This run uses the IHP SG13G2 PDK with a modified .lib file. The gates' delay, capacitance and power values were changed, so the results differ from those of the original IHP SG13G2. The other PDK files (.lef, .gds, wire RC) are unchanged.

## src/rtl/pwm_fader.sv

```systemverilog
// pwm_fader: duty-value ramp generator feeding a PWM core.
// A command steps out_val toward a target once per div+1 cycles and stops exactly on the target.
module pwm_fader #(
   parameter int WIDTH     = 10,
   parameter int DIV_WIDTH = 16
) (
   input  logic                 clk,
   input  logic                 rst,
   input  logic [WIDTH-1:0]     cmd_target,
   input  logic [WIDTH-1:0]     cmd_step,
   input  logic [DIV_WIDTH-1:0] cmd_div,
   input  logic                 cmd_valid,
   output logic                 cmd_ready,
   output logic [WIDTH-1:0]     out_val,
   output logic                 busy,
   output logic                 done
);
   typedef enum logic {IDLE, RAMP} state_t;
   state_t               r_state, w_next;
   logic [WIDTH-1:0]     r_out, r_tgt, r_step;
   logic [DIV_WIDTH-1:0] r_div, r_presc;
   logic                 r_ready, r_done;
   logic                 w_accept, w_tick, w_jump, w_arrive;
   logic [WIDTH:0]       w_diff;
   assign w_accept = cmd_valid && r_ready;
   assign w_tick   = (r_state == RAMP) && (r_presc == '0);
   assign w_jump   = (cmd_step == '0) || (cmd_target == r_out);
   // distance is taken one bit wider so the comparison never wraps
   assign w_diff   = (r_tgt > r_out) ? ({1'b0, r_tgt} - {1'b0, r_out}) : ({1'b0, r_out} - {1'b0, r_tgt});
   assign w_arrive = w_diff <= {1'b0, r_step};
   always_ff @(posedge clk or posedge rst) begin
      if (rst) r_state <= IDLE;
      else r_state <= w_next;
   end
   always_comb begin
      w_next = w_accept ? (w_jump ? IDLE : RAMP) : ((w_tick && w_arrive) ? IDLE : r_state);
   end
   always_comb begin
      busy      = r_state == RAMP;
      done      = r_done;
      cmd_ready = r_ready;
      out_val   = r_out;
   end
   always_ff @(posedge clk or posedge rst) begin
      if (rst) begin
         r_ready <= 1'b0;
         r_done  <= 1'b0;
         r_out   <= '0;
         r_tgt   <= '0;
         r_step  <= '0;
         r_div   <= '0;
         r_presc <= '0;
      end else begin
         r_ready <= 1'b1;
         r_done  <= 1'b0;
         if (w_accept) begin
            r_tgt   <= cmd_target;
            r_step  <= cmd_step;
            r_div   <= cmd_div;
            r_presc <= cmd_div;
            if (w_jump) begin
               r_out  <= cmd_target;
               r_done <= 1'b1;
            end
         end else if (w_tick) begin
            r_presc <= r_div;
            if (w_arrive) begin
               r_out  <= r_tgt;
               r_done <= 1'b1;
            end else begin
               r_out <= (r_tgt > r_out) ? r_out + r_step : r_out - r_step;
            end
         end else if (r_state == RAMP) begin
            r_presc <= r_presc - DIV_WIDTH'(1);
         end
      end
   end
endmodule

```

## config.mk

```make
export PLATFORM = ihp-sg13g2
export DESIGN_NAME = pwm_fader
export DESIGN_NICKNAME = d
export VERILOG_FILES = /design/src/rtl/pwm_fader.sv
export SDC_FILE = /design/constraint.sdc
export NUM_CORES = 1
export LEC_CHECK = 0
export ABC_CLOCK_PERIOD_IN_PS = 2700
export CAP_MARGIN = 10
export CORE_AREA = 20 20 179 182
export CTS_CLUSTER_DIAMETER = 120
export DETAILED_ROUTE_END_ITERATION = 10
export DIE_AREA = 0 0 199 202
export DONT_BUFFER_PORTS = 1
export HOLD_SLACK_MARGIN = 0.05
export LIB_FILES = /design/modified/sg13g2_stdcell_typ_1p20V_25C.lib
export MAX_ROUTING_LAYER = Metal4
export PLACE_DENSITY = 0.6
export REMOVE_ABC_BUFFERS = 1
export SETUP_SLACK_MARGIN = 0.05
export SLEW_MARGIN = 25
export SYNTH_ARGS = -nofsm -noshare
export SYNTH_HDL_FRONTEND = slang
export SYNTH_SLANG_ARGS = --single-unit
```

## constraint.sdc

```tcl
create_clock -name clk -period 2.7 [get_ports clk]
set_clock_uncertainty 0.15 [all_clocks]
set_input_delay 0.54 -clock clk [delete_from_list [all_inputs] [get_ports clk]]
set_output_delay 0.54 -clock clk [all_outputs]
set_load 0.01 [all_outputs]
```

## ihp-sg13g2_excerpts/config.mk

```make
# Some lines of ihp-sg13g2/config.mk
# The design's config.mk overrides what is set with ?=.
export DONT_USE_CELLS += \
sg13g2_lgcp_1 \
sg13g2_sighold \
sg13g2_slgcp_1 \
sg13g2_dfrbp_2
export IO_PLACER_V ?= Metal2
export IO_PLACER_H ?= Metal3
export MIN_ROUTING_LAYER    ?= Metal2
export MAX_ROUTING_LAYER    ?= Metal5
```

## ihp-sg13g2_excerpts/tech.lef

```lef
# Some lines of ihp-sg13g2/lef/sg13g2_tech.lef
LAYER Metal1
  TYPE ROUTING ;
  DIRECTION HORIZONTAL ;
  PITCH 0.42 ;
  WIDTH 0.16 ;
END Metal1
LAYER Metal2
  TYPE ROUTING ;
  DIRECTION VERTICAL ;
  PITCH 0.48 ;
  WIDTH 0.20 ;
END Metal2
LAYER Metal3
  TYPE ROUTING ;
  DIRECTION HORIZONTAL ;
  PITCH 0.42 ;
  WIDTH 0.20 ;
END Metal3
LAYER Metal4
  TYPE ROUTING ;
  DIRECTION VERTICAL ;
  PITCH 0.48 ;
  WIDTH 0.20 ;
END Metal4
LAYER Metal5
  TYPE ROUTING ;
  DIRECTION HORIZONTAL ;
  PITCH 0.42 ;
  WIDTH 0.20 ;
END Metal5
# Some lines of ihp-sg13g2/lef/sg13g2_stdcell.lef
SITE CoreSite
  CLASS CORE ;
  SIZE 0.48 BY 3.78 ;
END CoreSite
```

## ihp-sg13g2_excerpts/setRC.tcl

```tcl
# Some lines of ihp-sg13g2/setRC.tcl
# kohm/um and pF/um, for estimates until the routed wires are extracted.
set_layer_rc -layer Metal2 -resistance 2.53519E-03 -capacitance 1.69121E-04
set_layer_rc -layer Metal3 -resistance 1.54329E-03 -capacitance 1.82832E-04
set_layer_rc -layer Metal4 -resistance 6.31424E-04 -capacitance 1.66454E-04
set_layer_rc -layer Metal5 -resistance 6.84051E-04 -capacitance 8.57431E-05
set_wire_rc -signal -resistance 2.07259E-03 -capacitance 1.73072E-04
set_wire_rc -clock -resistance 2.48603E-03 -capacitance 1.44812E-04
```

## ihp-sg13g2_excerpts/modified/cells.lib

```liberty
/* Modified .lib (not the original IHP SG13G2 values) */
/* Excerpt of the modified library that the flow read. It holds, for a selection of cell families,
   the type with the most total area after synthesis of the first run. It also covers part of the
   worst setup path after synthesis of the first run. Some of that path's arcs have their delay
   table, with only the index points near the path's slews and loads. Of an arc's conditions, only
   those that set its delay on the path are kept. The other tables are samples, cut to their first
   index points. Other cells, attributes and tables are omitted. */
/* /design/modified/sg13g2_stdcell_typ_1p20V_25C.lib (modified) */
library (sg13g2_stdcell_typ_1p20V_25C) {
  delay_model : table_lookup;
  capacitive_load_unit (1,pf);
  leakage_power_unit : "1pW";
  time_unit : "1ns";
  voltage_unit : "1V";
  nom_voltage : 1.2;
  power_lut_template (POWER_7x7ds1) {
    variable_1 : input_transition_time;
    variable_2 : total_output_net_capacitance;
  }
  lu_table_template (TIMING_DELAY_7x7ds1) {
    variable_1 : input_net_transition;
    variable_2 : total_output_net_capacitance;
  }
  power_lut_template (passive_POWER_7x1ds1) {
    variable_1 : input_transition_time;
  }
  cell (sg13g2_a21o_1) {
    area : 12.7008;
    pin (X) {
      direction : "output";
      function : "((A1*A2)+B1)";
      max_capacitance : 0.3;
      timing () {
        related_pin : "A2";
        timing_sense : positive_unate;
        timing_type : combinational;
        when : "!B1";
        cell_fall (TIMING_DELAY_7x7ds1) {
          index_1 ("0.0186, 0.0966");
          index_2 ("0.001, 0.0234");
          values ( \
            "0.120664, 0.19804", \
            "0.158165, 0.23633" \
          );
        }
      }
    }
    pin (A1) {
      direction : "input";
      capacitance : 0.0026904;
      rise_capacitance : 0.00268288;
      fall_capacitance : 0.00269794;
    }
    pin (A2) {
      direction : "input";
      capacitance : 0.00277927;
      rise_capacitance : 0.00282288;
      fall_capacitance : 0.00273565;
    }
    pin (B1) {
      direction : "input";
      capacitance : 0.00260531;
      rise_capacitance : 0.002669;
      fall_capacitance : 0.00254164;
    }
  }
  cell (sg13g2_a21oi_1) {
    area : 9.072;
    cell_leakage_power : 81.2787;
    pin (Y) {
      direction : "output";
      function : "!((A1*A2)+B1)";
      max_capacitance : 0.3;
    }
    pin (A1) {
      direction : "input";
      capacitance : 0.00298378;
      rise_capacitance : 0.00295606;
      fall_capacitance : 0.0030115;
    }
    pin (A2) {
      direction : "input";
      capacitance : 0.003019;
      rise_capacitance : 0.00306486;
      fall_capacitance : 0.00297313;
    }
    pin (B1) {
      direction : "input";
      capacitance : 0.00284951;
      rise_capacitance : 0.00291931;
      fall_capacitance : 0.00277971;
    }
  }
  cell (sg13g2_and2_1) {
    area : 9.072;
    cell_leakage_power : 71.5572;
    pin (X) {
      direction : "output";
      function : "(A*B)";
      max_capacitance : 0.3;
    }
    pin (A) {
      direction : "input";
      capacitance : 0.00223745;
      rise_capacitance : 0.00223905;
      fall_capacitance : 0.00223585;
    }
    pin (B) {
      direction : "input";
      capacitance : 0.00223179;
      rise_capacitance : 0.00227876;
      fall_capacitance : 0.00218481;
    }
  }
  cell (sg13g2_and4_1) {
    area : 14.5152;
    pin (X) {
      direction : "output";
      function : "(A*B*C*D)";
      max_capacitance : 0.3;
      timing () {
        related_pin : "C";
        timing_sense : positive_unate;
        timing_type : combinational;
        cell_rise (TIMING_DELAY_7x7ds1) {
          index_1 ("0.0186, 0.0966, 0.174");
          index_2 ("0.001, 0.0234");
          values ( \
            "0.115325, 0.186058", \
            "0.139387, 0.210366", \
            "0.157727, 0.229681" \
          );
        }
      }
    }
    pin (A) {
      direction : "input";
      capacitance : 0.0020854;
      rise_capacitance : 0.00207363;
      fall_capacitance : 0.00209716;
    }
    pin (B) {
      direction : "input";
      capacitance : 0.0021963;
      rise_capacitance : 0.00222663;
      fall_capacitance : 0.00216595;
    }
    pin (C) {
      direction : "input";
      capacitance : 0.00219225;
      rise_capacitance : 0.00223077;
      fall_capacitance : 0.00215372;
    }
    pin (D) {
      direction : "input";
      capacitance : 0.00219925;
      rise_capacitance : 0.00224609;
      fall_capacitance : 0.00215241;
    }
  }
  cell (sg13g2_buf_4) {
    area : 14.5152;
    pin (X) {
      direction : "output";
      function : "A";
      max_capacitance : 1.2;
      timing () {
        related_pin : "A";
        timing_sense : positive_unate;
        timing_type : combinational;
        cell_fall (TIMING_DELAY_7x7ds1) {
          index_1 ("0.0186, 0.0966, 0.174");
          index_2 ("0.001, 0.0936");
          values ( \
            "0.0686891, 0.139311", \
            "0.10983, 0.181561", \
            "0.136978, 0.211003" \
          );
        }
      }
    }
    pin (A) {
      direction : "input";
      capacitance : 0.00296172;
      rise_capacitance : 0.00308736;
      fall_capacitance : 0.00283609;
    }
  }
  cell (sg13g2_buf_8) {
    area : 23.5872;
    cell_leakage_power : 540.298;
    pin (X) {
      direction : "output";
      function : "A";
      max_capacitance : 2.4;
    }
    pin (A) {
      direction : "input";
      capacitance : 0.00685262;
      rise_capacitance : 0.00696708;
      fall_capacitance : 0.00673818;
    }
  }
  cell (sg13g2_dfrbpq_1) {
    area : 48.9888;
    cell_leakage_power : 326.73;
    pin (Q) {
      direction : "output";
      function : "IQ";
      max_capacitance : 0.3;
      timing () {
        related_pin : "CLK";
        timing_sense : non_unate;
        timing_type : rising_edge;
        cell_rise (TIMING_DELAY_7x7ds1) {
          index_1 ("0.0186, 0.0966");
          index_2 ("0.001, 0.0234");
          values ( \
            "0.168817, 0.23928", \
            "0.209394, 0.280478" \
          );
        }
      }
    }
    pin (CLK) {
      direction : "input";
      capacitance : 0.00271429;
      rise_capacitance : 0.00290996;
      fall_capacitance : 0.002486;
      internal_power () {
        rise_power (passive_POWER_7x1ds1) {
          index_1 ("0.0186, 0.0966");
          values ( \
            "0.0161283, 0.0155643" \
          );
        }
      }
    }
    pin (D) {
      direction : "input";
      capacitance : 0.00139123;
      rise_capacitance : 0.00138134;
      fall_capacitance : 0.00140113;
    }
    pin (RESET_B) {
      direction : "input";
      capacitance : 0.00498493;
      rise_capacitance : 0.00499466;
      fall_capacitance : 0.00497681;
    }
    ff (IQ,IQN) {
      clear : "RESET_B'";
      clocked_on : "CLK";
      next_state : "D";
    }
  }
  cell (sg13g2_inv_1) {
    area : 5.4432;
    cell_leakage_power : 33.3917;
    pin (Y) {
      direction : "output";
      function : "!(A)";
      max_capacitance : 0.3;
      timing () {
        related_pin : "A";
        timing_sense : negative_unate;
        timing_type : combinational;
        cell_rise (TIMING_DELAY_7x7ds1) {
          index_1 ("0.0186, 0.0966, 0.174");
          index_2 ("0.001, 0.0234");
          values ( \
            "0.0168631, 0.0696155", \
            "0.0326634, 0.104451", \
            "0.0405566, 0.132045" \
          );
        }
      }
    }
    pin (A) {
      direction : "input";
      capacitance : 0.00255203;
      rise_capacitance : 0.00259809;
      fall_capacitance : 0.00250598;
    }
  }
  cell (sg13g2_mux2_1) {
    area : 18.144;
    cell_leakage_power : 120.706;
    pin (X) {
      direction : "output";
      function : "(!S*A0)+(S*A1)";
      max_capacitance : 0.3;
      timing () {
        related_pin : "S";
        timing_sense : negative_unate;
        timing_type : combinational;
        when : "(A0 * !A1)";
        cell_fall (TIMING_DELAY_7x7ds1) {
          index_1 ("0.0186, 0.0966, 0.174, 0.3294");
          index_2 ("0.001, 0.0234, 0.039");
          values ( \
            "0.108113, 0.159654, 0.187833", \
            "0.134154, 0.185638, 0.213912", \
            "0.150747, 0.202139, 0.23053", \
            "0.17455, 0.226015, 0.254328" \
          );
        }
      }
    }
    pin (A0) {
      direction : "input";
      capacitance : 0.00342008;
      rise_capacitance : 0.0034723;
      fall_capacitance : 0.00336784;
    }
    pin (A1) {
      direction : "input";
      capacitance : 0.00354807;
      rise_capacitance : 0.00360009;
      fall_capacitance : 0.00349605;
    }
    pin (S) {
      direction : "input";
      capacitance : 0.00621188;
      rise_capacitance : 0.00626881;
      fall_capacitance : 0.00615496;
    }
  }
  cell (sg13g2_nand2_1) {
    area : 7.2576;
    cell_leakage_power : 45.4975;
    pin (Y) {
      direction : "output";
      function : "!(A*B)";
      max_capacitance : 0.3;
      timing () {
        related_pin : "B";
        timing_sense : negative_unate;
        timing_type : combinational;
        cell_rise (TIMING_DELAY_7x7ds1) {
          index_1 ("0.0186, 0.0966, 0.174");
          index_2 ("0.001, 0.0234, 0.039");
          values ( \
            "0.0201241, 0.0685801, 0.101487", \
            "0.0396998, 0.101439, 0.13529", \
            "0.0501128, 0.127756, 0.165264" \
          );
        }
      }
      internal_power () {
        related_pin : "B";
        rise_power (POWER_7x7ds1) {
          index_1 ("0.0186, 0.0966, 0.174");
          index_2 ("0.001, 0.0234");
          values ( \
            "0.00218669, 0.00235208", \
            "0.00201568, 0.00219948", \
            "0.0021461, 0.00213035" \
          );
        }
      }
    }
    pin (A) {
      direction : "input";
      capacitance : 0.00300137;
      rise_capacitance : 0.00304475;
      fall_capacitance : 0.00295799;
    }
    pin (B) {
      direction : "input";
      capacitance : 0.00309724;
      rise_capacitance : 0.00321987;
      fall_capacitance : 0.00297461;
    }
  }
  cell (sg13g2_nor2_1) {
    area : 7.2576;
    cell_leakage_power : 38.974;
    pin (Y) {
      direction : "output";
      function : "!(A+B)";
      max_capacitance : 0.3;
      timing () {
        related_pin : "A";
        timing_sense : negative_unate;
        timing_type : combinational;
        cell_rise (TIMING_DELAY_7x7ds1) {
          index_1 ("0.0186, 0.0966, 0.174");
          index_2 ("0.001, 0.0234, 0.039");
          values ( \
            "0.0562102, 0.231709, 0.352013", \
            "0.0879182, 0.273414, 0.394122", \
            "0.105147, 0.309803, 0.432051" \
          );
        }
      }
    }
    pin (A) {
      direction : "input";
      capacitance : 0.00261498;
      rise_capacitance : 0.00259047;
      fall_capacitance : 0.00263949;
    }
    pin (B) {
      direction : "input";
      capacitance : 0.00251039;
      rise_capacitance : 0.00257378;
      fall_capacitance : 0.00244699;
    }
  }
  cell (sg13g2_o21ai_1) {
    area : 9.072;
    cell_leakage_power : 130.439;
    pin (Y) {
      direction : "output";
      function : "!((A1+A2)*B1)";
      max_capacitance : 0.3;
      timing () {
        related_pin : "A1";
        timing_sense : negative_unate;
        timing_type : combinational;
        cell_rise (TIMING_DELAY_7x7ds1) {
          index_1 ("0.0186, 0.0966");
          index_2 ("0.001, 0.0234, 0.039");
          values ( \
            "0.0882308, 0.295188, 0.436899", \
            "0.12586, 0.337962, 0.480047" \
          );
        }
      }
      internal_power () {
        related_pin : "B1";
        rise_power (POWER_7x7ds1) {
          index_1 ("0.0186, 0.0966");
          index_2 ("0.001, 0.0234");
          values ( \
            "0.00179519, 0.00233957", \
            "0.00163261, 0.00208938" \
          );
        }
      }
    }
    pin (A1) {
      direction : "input";
      capacitance : 0.00343898;
      rise_capacitance : 0.00353346;
      fall_capacitance : 0.0033445;
    }
    pin (A2) {
      direction : "input";
      capacitance : 0.00340741;
      rise_capacitance : 0.00359809;
      fall_capacitance : 0.00321673;
    }
    pin (B1) {
      direction : "input";
      capacitance : 0.00327382;
      rise_capacitance : 0.00336561;
      fall_capacitance : 0.00318203;
    }
  }
  cell (sg13g2_or4_1) {
    area : 14.5152;
    cell_leakage_power : 95.5639;
    pin (X) {
      direction : "output";
      function : "(A+B+C+D)";
      max_capacitance : 0.3;
      timing () {
        related_pin : "B";
        timing_sense : positive_unate;
        timing_type : combinational;
        cell_fall (TIMING_DELAY_7x7ds1) {
          index_1 ("0.0966, 0.174");
          index_2 ("0.001, 0.0234");
          values ( \
            "0.170438, 0.241852", \
            "0.186679, 0.258593" \
          );
        }
      }
    }
    pin (A) {
      direction : "input";
      capacitance : 0.00232906;
      rise_capacitance : 0.00234092;
      fall_capacitance : 0.00231721;
    }
    pin (B) {
      direction : "input";
      capacitance : 0.00224744;
      rise_capacitance : 0.00227903;
      fall_capacitance : 0.00221585;
    }
    pin (C) {
      direction : "input";
      capacitance : 0.00221795;
      rise_capacitance : 0.00226383;
      fall_capacitance : 0.00217208;
    }
    pin (D) {
      direction : "input";
      capacitance : 0.00214406;
      rise_capacitance : 0.00223791;
      fall_capacitance : 0.00205021;
    }
  }
  cell (sg13g2_tiehi) {
    area : 7.2576;
    cell_leakage_power : 38.3236;
    pin (L_HI) {
      direction : "output";
      function : "1";
    }
  }
  cell (sg13g2_xnor2_1) {
    area : 14.5152;
    cell_leakage_power : 148.023;
    pin (Y) {
      direction : "output";
      function : "!(A^B)";
      max_capacitance : 0.3;
      timing () {
        related_pin : "A";
        timing_sense : non_unate;
        timing_type : combinational;
        cell_rise (TIMING_DELAY_7x7ds1) {
          index_1 ("0.0186, 0.0966");
          index_2 ("0.001, 0.0234");
          values ( \
            "0.0527642, 0.180823", \
            "0.0794797, 0.212026" \
          );
        }
      }
    }
    pin (A) {
      direction : "input";
      capacitance : 0.00528448;
      rise_capacitance : 0.00531568;
      fall_capacitance : 0.00525328;
    }
    pin (B) {
      direction : "input";
      capacitance : 0.00478301;
      rise_capacitance : 0.00480303;
      fall_capacitance : 0.00476299;
    }
  }
}
```

(results with the modified .lib)
# Cells and area after synthesis of the first run, for the excerpt's cell types
# synth_cell_usage
lib_cell,n,area_um2
dfrbpq_1,65,3184.3
o21ai_1,88,798.3
nand2_1,79,573.4
a21oi_1,55,499.0
xnor2_1,33,479.0
buf_8,20,471.7
mux2_1,22,399.2
nor2_1,37,268.5
a21o_1,21,266.7
and2_1,25,226.8
inv_1,36,196.0
buf_4,11,159.7
and4_1,6,87.1
or4_1,4,58.1
tiehi,1,7.3
other types (28),247,2791.6
all cells,750,10466.6

# Cell delays on the worst setup path before layout of the first run
# Ideal clock, no wire load.
# synth_launch
kind,flip-flop to flip-flop
launch_clk_at_ns,0.0000
# synth_path_arcs
lib_cell,pins,edges,input_transition_ns,load_pF,arc_delay_ns,out_arrival_ns
dfrbpq_1,CLK -> Q,rise -> rise,0.0000,0.0170,0.2093,0.2093
buf_8,A -> X,rise -> rise,0.0847,0.0199,0.1050,0.3142
xnor2_1,A -> Y,rise -> rise,0.0292,0.0217,0.1752,0.4894
nand4_1,A -> Y,rise -> fall,0.1999,0.0071,0.1235,0.6129
or4_1,B -> X,fall -> fall,0.1059,0.0028,0.1782,0.7911
buf_4,A -> X,fall -> fall,0.0343,0.0188,0.0906,0.8817
and2_1,A -> X,fall -> fall,0.0328,0.0067,0.0654,0.9471
buf_8,A -> X,fall -> fall,0.0282,0.0219,0.0825,1.0296
nand2_1,B -> Y,fall -> rise,0.0265,0.0049,0.0308,1.0604
buf_1,A -> X,rise -> rise,0.0263,0.0370,0.1724,1.2328
mux2_1,S -> X,rise -> fall,0.1745,0.0022,0.1535,1.3863
or4_2,C -> X,fall -> fall,0.0268,0.0082,0.1894,1.5756
and4_1,C -> X,fall -> fall,0.0498,0.0033,0.0805,1.6561
o21ai_1,A1 -> Y,fall -> rise,0.0229,0.0047,0.1244,1.7805
nand3b_1,A_N -> Y,rise -> rise,0.1172,0.0022,0.0742,1.8547
and4_1,C -> X,rise -> rise,0.0291,0.0070,0.1374,1.9921
buf_8,A -> X,rise -> rise,0.0462,0.0264,0.0872,2.0793
buf_16,A -> X,rise -> rise,0.0306,0.0558,0.0799,2.1592
mux2_1,S -> X,rise -> fall,0.0311,0.0027,0.1163,2.2755
a21o_1,A2 -> X,fall -> fall,0.0277,0.0014,0.1264,2.4019
# synth_capture
arrival_time_ns,2.4019
required_ns,2.4199
slack_ns,0.0180

(results with the modified .lib)
==> impl_results.md, run 1 <==
- Status: complete, but fails checks
- Failing checks: fanout limit, setup timing
- Cells after synthesis: 750
- Initial DRC count: 426
- Antenna violations before repair: 0
- Power density normalized to cell area: 671 mW/mm^2
- Global route overflow: 0
- Final number of setup-violating endpoints: 12
- Crit path DAT: roughly 2800 ps
- Sequential share of the synthesized area: 0.304
- Post-synthesis cell type count: 43
- Final design utilization: 0.489
- Share of the cycle needed by the critical path after routing: 1.05
- N_taps: 0
- Worst-path clk slew: 30 ps
- Maximum single-stage delay on the critical path: 300 ps
- Standard cell with the maximum stage delay on the critical path: a221oi_1
- Global-route wire length before repair: 38800 um
- Die Y-Extent: slightly above 200 um
- Crit Path Max Fanout: 5
- Via count of the routed design: slightly above 6k
- Routed wire per std cell: between 20 and 30 um
- Highest achievable clock rate: 354 MHz
- Number of routed nets with antenna violations: 0
- Count of final max-slew check failures: 0
- Post-layout worst setup margin: -127 ps
- Largest net degree at the start of global routing: 17
- Starting utilization of the core area: 0.416
- Die Wd: 199 um
- Sum of net half-perimeters after detailed placement: 19800 um
- Area of the multi-input gates: 0.00614 sq mm
- Data required, critical path: ~2700 ps
- Uppermost metal layer occupied by signal nets: Metal4
- Routed length on Metal3: a little under 10000 um
- Aggregate global-route resource usage: 0.113
- Largest area contributor in the synthesized netlist: dfrbpq_1
- Count of buffers from port buffering: 0
- RSZ-0062 raised after global routing: yes
- Antenna cell count: 0
- Clk Latency, worst-skew pair: 300 ps
- Vias per Instance: 6.51
- Lkg Pwr: 584 nW
- Cts bufs inserted: 17
- Share of the synthesized area in the top cell type: 0.304
- Final total power: about 0.0082 W
- Mean cell area of the mapped netlist: ~14 sq um
- Classification of the worst-slack hold path: flip-flop to flip-flop
- Shortest period the worst path allows: 2830 ps
- Area taken by flip-flops and latches: 0.00320 sq mm
- Wire length after detailed routing: 24700 um
- Number of global-route vias before repair: just under 6k
- Max Buffers Root-to-Sink: 2
- Final estimated routing congestion in global placement: 0.640
- Worst slack at placement: -229 ps
- Number of I/O pins: 52
- Wire length on Metal4: 1460 um
- Top cells by area, synth: dfrbpq_1, o21ai_1, nand2_1
- Final Hold Violating Endpoints: 0
- Root buffer cell: buf_8
- CP startpoint kind: flip-flop
- Max cap viols: 0
- Worst-margin pin slew: 382 ps
- Slew Limit Headroom: 0.848
- Crit path top cell by count: a221oi_1
- Count of TritonRoute iterations in the first routing pass: 5
- Minimum hold slack: 161 ps
- Number of max-fanout violations in the final report: 1
- Crit Path Category: flip-flop to flip-flop
- Number of synthesized register bits: 65
- VDD IR-drop max: 10.5 mV
- Area of the mapped netlist: 0.0105 sq mm
- Die Footprint: around 0.04 sq mm
- Clock sink total: 65
- Sum of routed wire segments on Metal2: 13400 um
- Number of nets in the layout: 963
- Number of levels in the clock H-tree: 4
- Fraction of layout instances using a drive strength above 1: 0.127
- Cts-stage hold buffer count: 0
- Core ar.: 0.0251 sq mm
- Critical path, cell by cell: nand2b_2, nand2_1, a221oi_1, buf_2, nand3_1, a221oi_1, a221oi_1, a221oi_1, buf_1, nand4_1, a22oi_1, o21ai_1, and4_2, buf_8, mux2_2, a21o_1
- Setup TNS: -1110 ps
- CP endpoint kind: flip-flop
- Synth warn: 1
- Std cell rows: between 40 and 50
- Area delta synth->final: 17.5%
- TritonCTS clock tree: built
- Number of fillers in the final layout: 1500
- DRC violation count after routing: 0
[logic make-up after synthesis]
| logic type | Yosys count | synth area share |
|---|---|---|
| DFF | 65 | 0.304 |
| other | 1 | 0.000693 |
| muxes | 31 | 0.0553 |
| xor gates and xnor gates | 51 | 0.0707 |
| AOI/OAI and AO/OA | 203 | 0.197 |
| buffers and inverters | 108 | 0.116 |
| and+or+nand+nor | 291 | 0.256 |
[layout by cell type, fill, tap and decap left out, types with 4 or more instances in the layout]
cell and n:
buf_1 189, and3_1 6, nand2b_1 25, and4_1 5, o21ai_1 88, nand2_1 78
a221oi_1 16, a21oi_2 6, nor2b_1 8, dfrbpq_2 10, nor3_1 10, buf_2 28
mux2_1 22, mux2_2 9, and2_1 24, a22oi_1 19, nand4_1 20, nor2_1 35
buf_4 17, or3_1 4, dfrbpq_1 55, nand3_1 28, buf_8 5, inv_1 36
xor2_1 18, or4_1 4, nor4_1 11, a21oi_1 52, a21o_1 21, nor2b_2 4
nor4_2 4, buf_16 16, nand3b_1 9, xnor2_1 33
[state kept, by name, indices dropped and copies added, names as in the netlist]
register   count
r_div         16
r_presc       16
out_val       10
r_step        10
r_tgt         10
busy           1
cmd_ready      1
done           1
[path summary, 6_finish.rpt]
check	start	endpoint	slack (ps)	depth (start not counted)
max reg2reg	out_val[7]	out_val[3]	-130	16
min reg2reg	r_div[8]	r_div[8]	160	1
min	r_div[8]	r_div[8]	160	1
min in group asynchronous	rst	r_presc[1]	290	1
max in group asynchronous	rst	r_div[0]	1380	4
max	out_val[7]	out_val[3]	-130	16
[routing by layer]
layer | up-vias | track usage
Metal1 | 3042 | -
Metal2 | 2820 | 0.221
Metal3 | 236 | 0.116
Metal4 | 0 | 0.00239
Metal5 | - | -
[critical path, delay by kind of cell (launching register included)]
kind	cells	cell delay (ps)
compound gates	7	1370
buf+inv	3	380
flops	1	220
mux	1	110
simple gates	5	450
[synthesized netlist by cell type, drive strengths merged]
cell type and number:
and3 6, inv 40, a221oi 16, or2 2, buf 68, nor2b 12, xor2 18, xnor2 33
nand3b 9, and2 25, and4 6, o21ai 88, nand3 28, a21oi 58, nand2b 28, nand4 20
or3 6, or4 5, dfrbpq 65, nor3 13, nor2 37, nor4 15, nand2 79, mux2 31
tiehi 1, a21o 22, a22oi 19
[power by group]
group          internal [W]  total, W  switching (W)
sequential          0.00238   0.00254       0.000152
combinational       0.00226   0.00440        0.00214
clock              0.000974   0.00131       0.000338
[through the flow]
| step | std cells | area (sq um) |
|---|---|---|
| finish | 937 | 12300 |
| global placement | 879 | 11000 |
| detailed placement | 879 | 11000 |
| CTS | 933 | 12200 |
| floorplan | 682 | 9480 |
| global route | 937 | 12300 |
[cell type report]
type                    count  share of cell area
tie cells                   1            0.000590
inverters                  40              0.0186
multi-input cells         576               0.500
flip-flops and latches     65               0.260
clock buffers              32              0.0786
repair buffers            223               0.142
[repair_timing]
item                                    in CTS  in global routing
pin swaps                                   29                  8
endpoints found under the setup margin      19                 19
setup buffers                               22                  4
resized for setup                           31                 10
endpoints found under the hold margin        0                  0
No activity file was read; power rests on OpenSTA's default activity.
==> run 2: changes to the inputs <==
Settings changed: CTS_BUF_LIST set to sg13g2_buf_4.
(results with the modified .lib)
==> impl_results.md, run 2 (synthesis gave the netlist of run 1 again) <==
- Count of final max-slew check failures: 0
- Number of max-fanout violations in the final report: 1
- Top flop regs: r_div (16), r_presc (16)
- Classification of the worst-slack hold path: flip-flop to flip-flop
- Die Y-Extent: 202 um
- Maximum single-stage delay on the critical path: 240 ps
- Slew Limit Headroom: 0.837
- Setup TNS: -1260 ps
- Aggregate global-route resource usage: 0.112
- DRC violation count after routing: 0
- Root buffer cell: buf_4
- CP endpoint kind: flip-flop
- Fraction of layout instances using a drive strength above 1: 0.141
- Power density normalized to cell area: ~640 mW/mm^2
- Die Wd: 199 um
- Number of levels in the clock H-tree: 4
- Worst-margin pin slew: 409 ps
- Critical path, cell by cell: nand2b_2, o21ai_1, a221oi_1, buf_2, buf_1, buf_1, and2_1, a221oi_1, a221oi_1, a221oi_1, buf_1, nand4_1, a22oi_1, o21ai_1, and4_2, buf_8, mux2_2, a21o_1
- Reg2Reg Launch Point: out_val[7]
- Worst Hold Path EP: r_div[13]
- Count of buffers from port buffering: 0
- Post-layout worst setup margin: -138 ps
- Data required, critical path: roughly 2700 ps
- Vias per Instance: 6.51
- Hold path startpoint: r_div[13]
- Final estimated routing congestion in global placement: 0.640
- Number of nets in the layout: between 900 and 1k
- Antenna violations before repair: 0
- Number of I/O pins: 52
- CP top delay family: compound AO/OA/AOI/OAI gates
- VDD IR-drop max: 10.1 mV
- Final design utilization: 0.473
- TritonCTS clock tree: built
- Antenna cell count: 0
- Max Buffers Root-to-Sink: 2
- Most crowded layer after global routing: Metal2
- N_taps: 0
- Final Hold Violating Endpoints: 0
- Global routing Metal3 resource utilization: 0.115
- Shortest period the worst path allows: 2840 ps
- Standard cell with the maximum stage delay on the critical path: a221oi_1
- Highest-count cells in the layout ignoring fill and taps: buf_1, o21ai_1, nand2_1
- Global routing Metal2 resource utilization: 0.218
- Wire length after detailed routing: 24600 um
- Final number of setup-violating endpoints: 12
- Clk Latency, worst-skew pair: 300 ps
- Hold Path Depth: 1
- Crit path DAT: 2870 ps
- Highest achievable clock rate: around 350 MHz
- Area taken by flip-flops and latches: 0.00320 sq mm
- Area delta synth->final: 13.6%
- Worst r2r dst: out_val[3]
- Crit Path Category: flip-flop to flip-flop
- Std cell rows: 42
- Metal4 GRT Util: 0.00228
- Share of the cycle needed by the critical path after routing: 1.05
- Worst reg-to-reg path cell count: 18
- Initial DRC count: 448
- Dpl cells: 879
- Number of global-route vias before repair: 5815
- Worst slack at placement: -229 ps
- Failing checks: fanout limit, setup timing
- CP startpoint kind: flip-flop
- Area of the multi-input gates: 0.00617 sq mm
- Number of fillers in the final layout: 1547
- Lkg Pwr: 587 nW
- Cts bufs inserted: 17
- Die Footprint: between 0.04 and 0.05 sq mm
- Sum of net half-perimeters after detailed placement: 19800 um
- RSZ-0062 raised after global routing: yes
- Global route overflow: 0
- Worst setup startpoint: out_val[7]
- Core ar.: 0.0251 sq mm
- Minimum hold slack: about 170 ps
- Number of routed nets with antenna violations: 0
- Via count of the routed design: 6133
- Buffer and inverter count on the worst path: 5
- Status: complete, but fails checks
- Non-Filler Instances: 942
- Crit Path Max Fanout: 5
- Crit path top cell by count: a221oi_1
- Routed wire per std cell: 26.1 um
- Max cap viols: 0
- Worst-path clk slew: 50 ps
- Starting utilization of the core area: 0.416
- Most common cell after layout, fill and taps aside: buf_1
- Count of TritonRoute iterations in the first routing pass: 5
- Clock sink total: 65
- Largest net degree at the start of global routing: 17
- Global-route wire length before repair: roughly 38000 um
- R2R setup slack: -140 ps
==> run 2: worst max path at each step <==
stage	to	slack, ps	cells after the start
after detailed placement	out_val[9]	-230	15
final	out_val[3]	-140	18
after global routing	out_val[9]	-310	17
after CTS	out_val[9]	-90	16
after global placement	out_val[9]	-200	15
after floorplan	out_val[3]	-410	13
==> run 2: metrics by stage <==
stage	area [sq um]	power [W]
2_1_floorplan	9480	0.00524
3_3_place_gp	11000	0.00647
3_5_place_dp	11000	0.00657
4_1_cts	11700	0.00748
5_1_grt	11900	0.00808
6_report	11900	0.00762
==> run 2: area by class of cell <==
type,count,area share
Inverter,40,0.0192
Sequential cell,65,0.269
Clock buffer,32,0.0391
Timing Repair Buffer,228,0.153
Multi-Input combinational cell,576,0.519
Tie cell,1,0.000610
==> run 2: power by group <==
part	total, W	switching [W]	internal [W]
Sequential	0.00253	0.000153	0.00238
Combinational	0.00446	0.00215	0.00232
Clock	0.000631	0.000246	0.000384
==> run 2: what timing repair did <==
item                       4_1_cts  5_1_grt
setup buffers                   21       12
setup endpoints to repair       18       19
hold buffers                     0        0
gates resized for setup         30       25
pin swaps                       23       25
==> run 2: layer usage <==
layer / vias to the layer above / wire, um
Metal5: - / 0
Metal4: 0 / 1480
Metal3: 256 / 9770
Metal2: 2836 / 13400
Metal1: 3041 / -
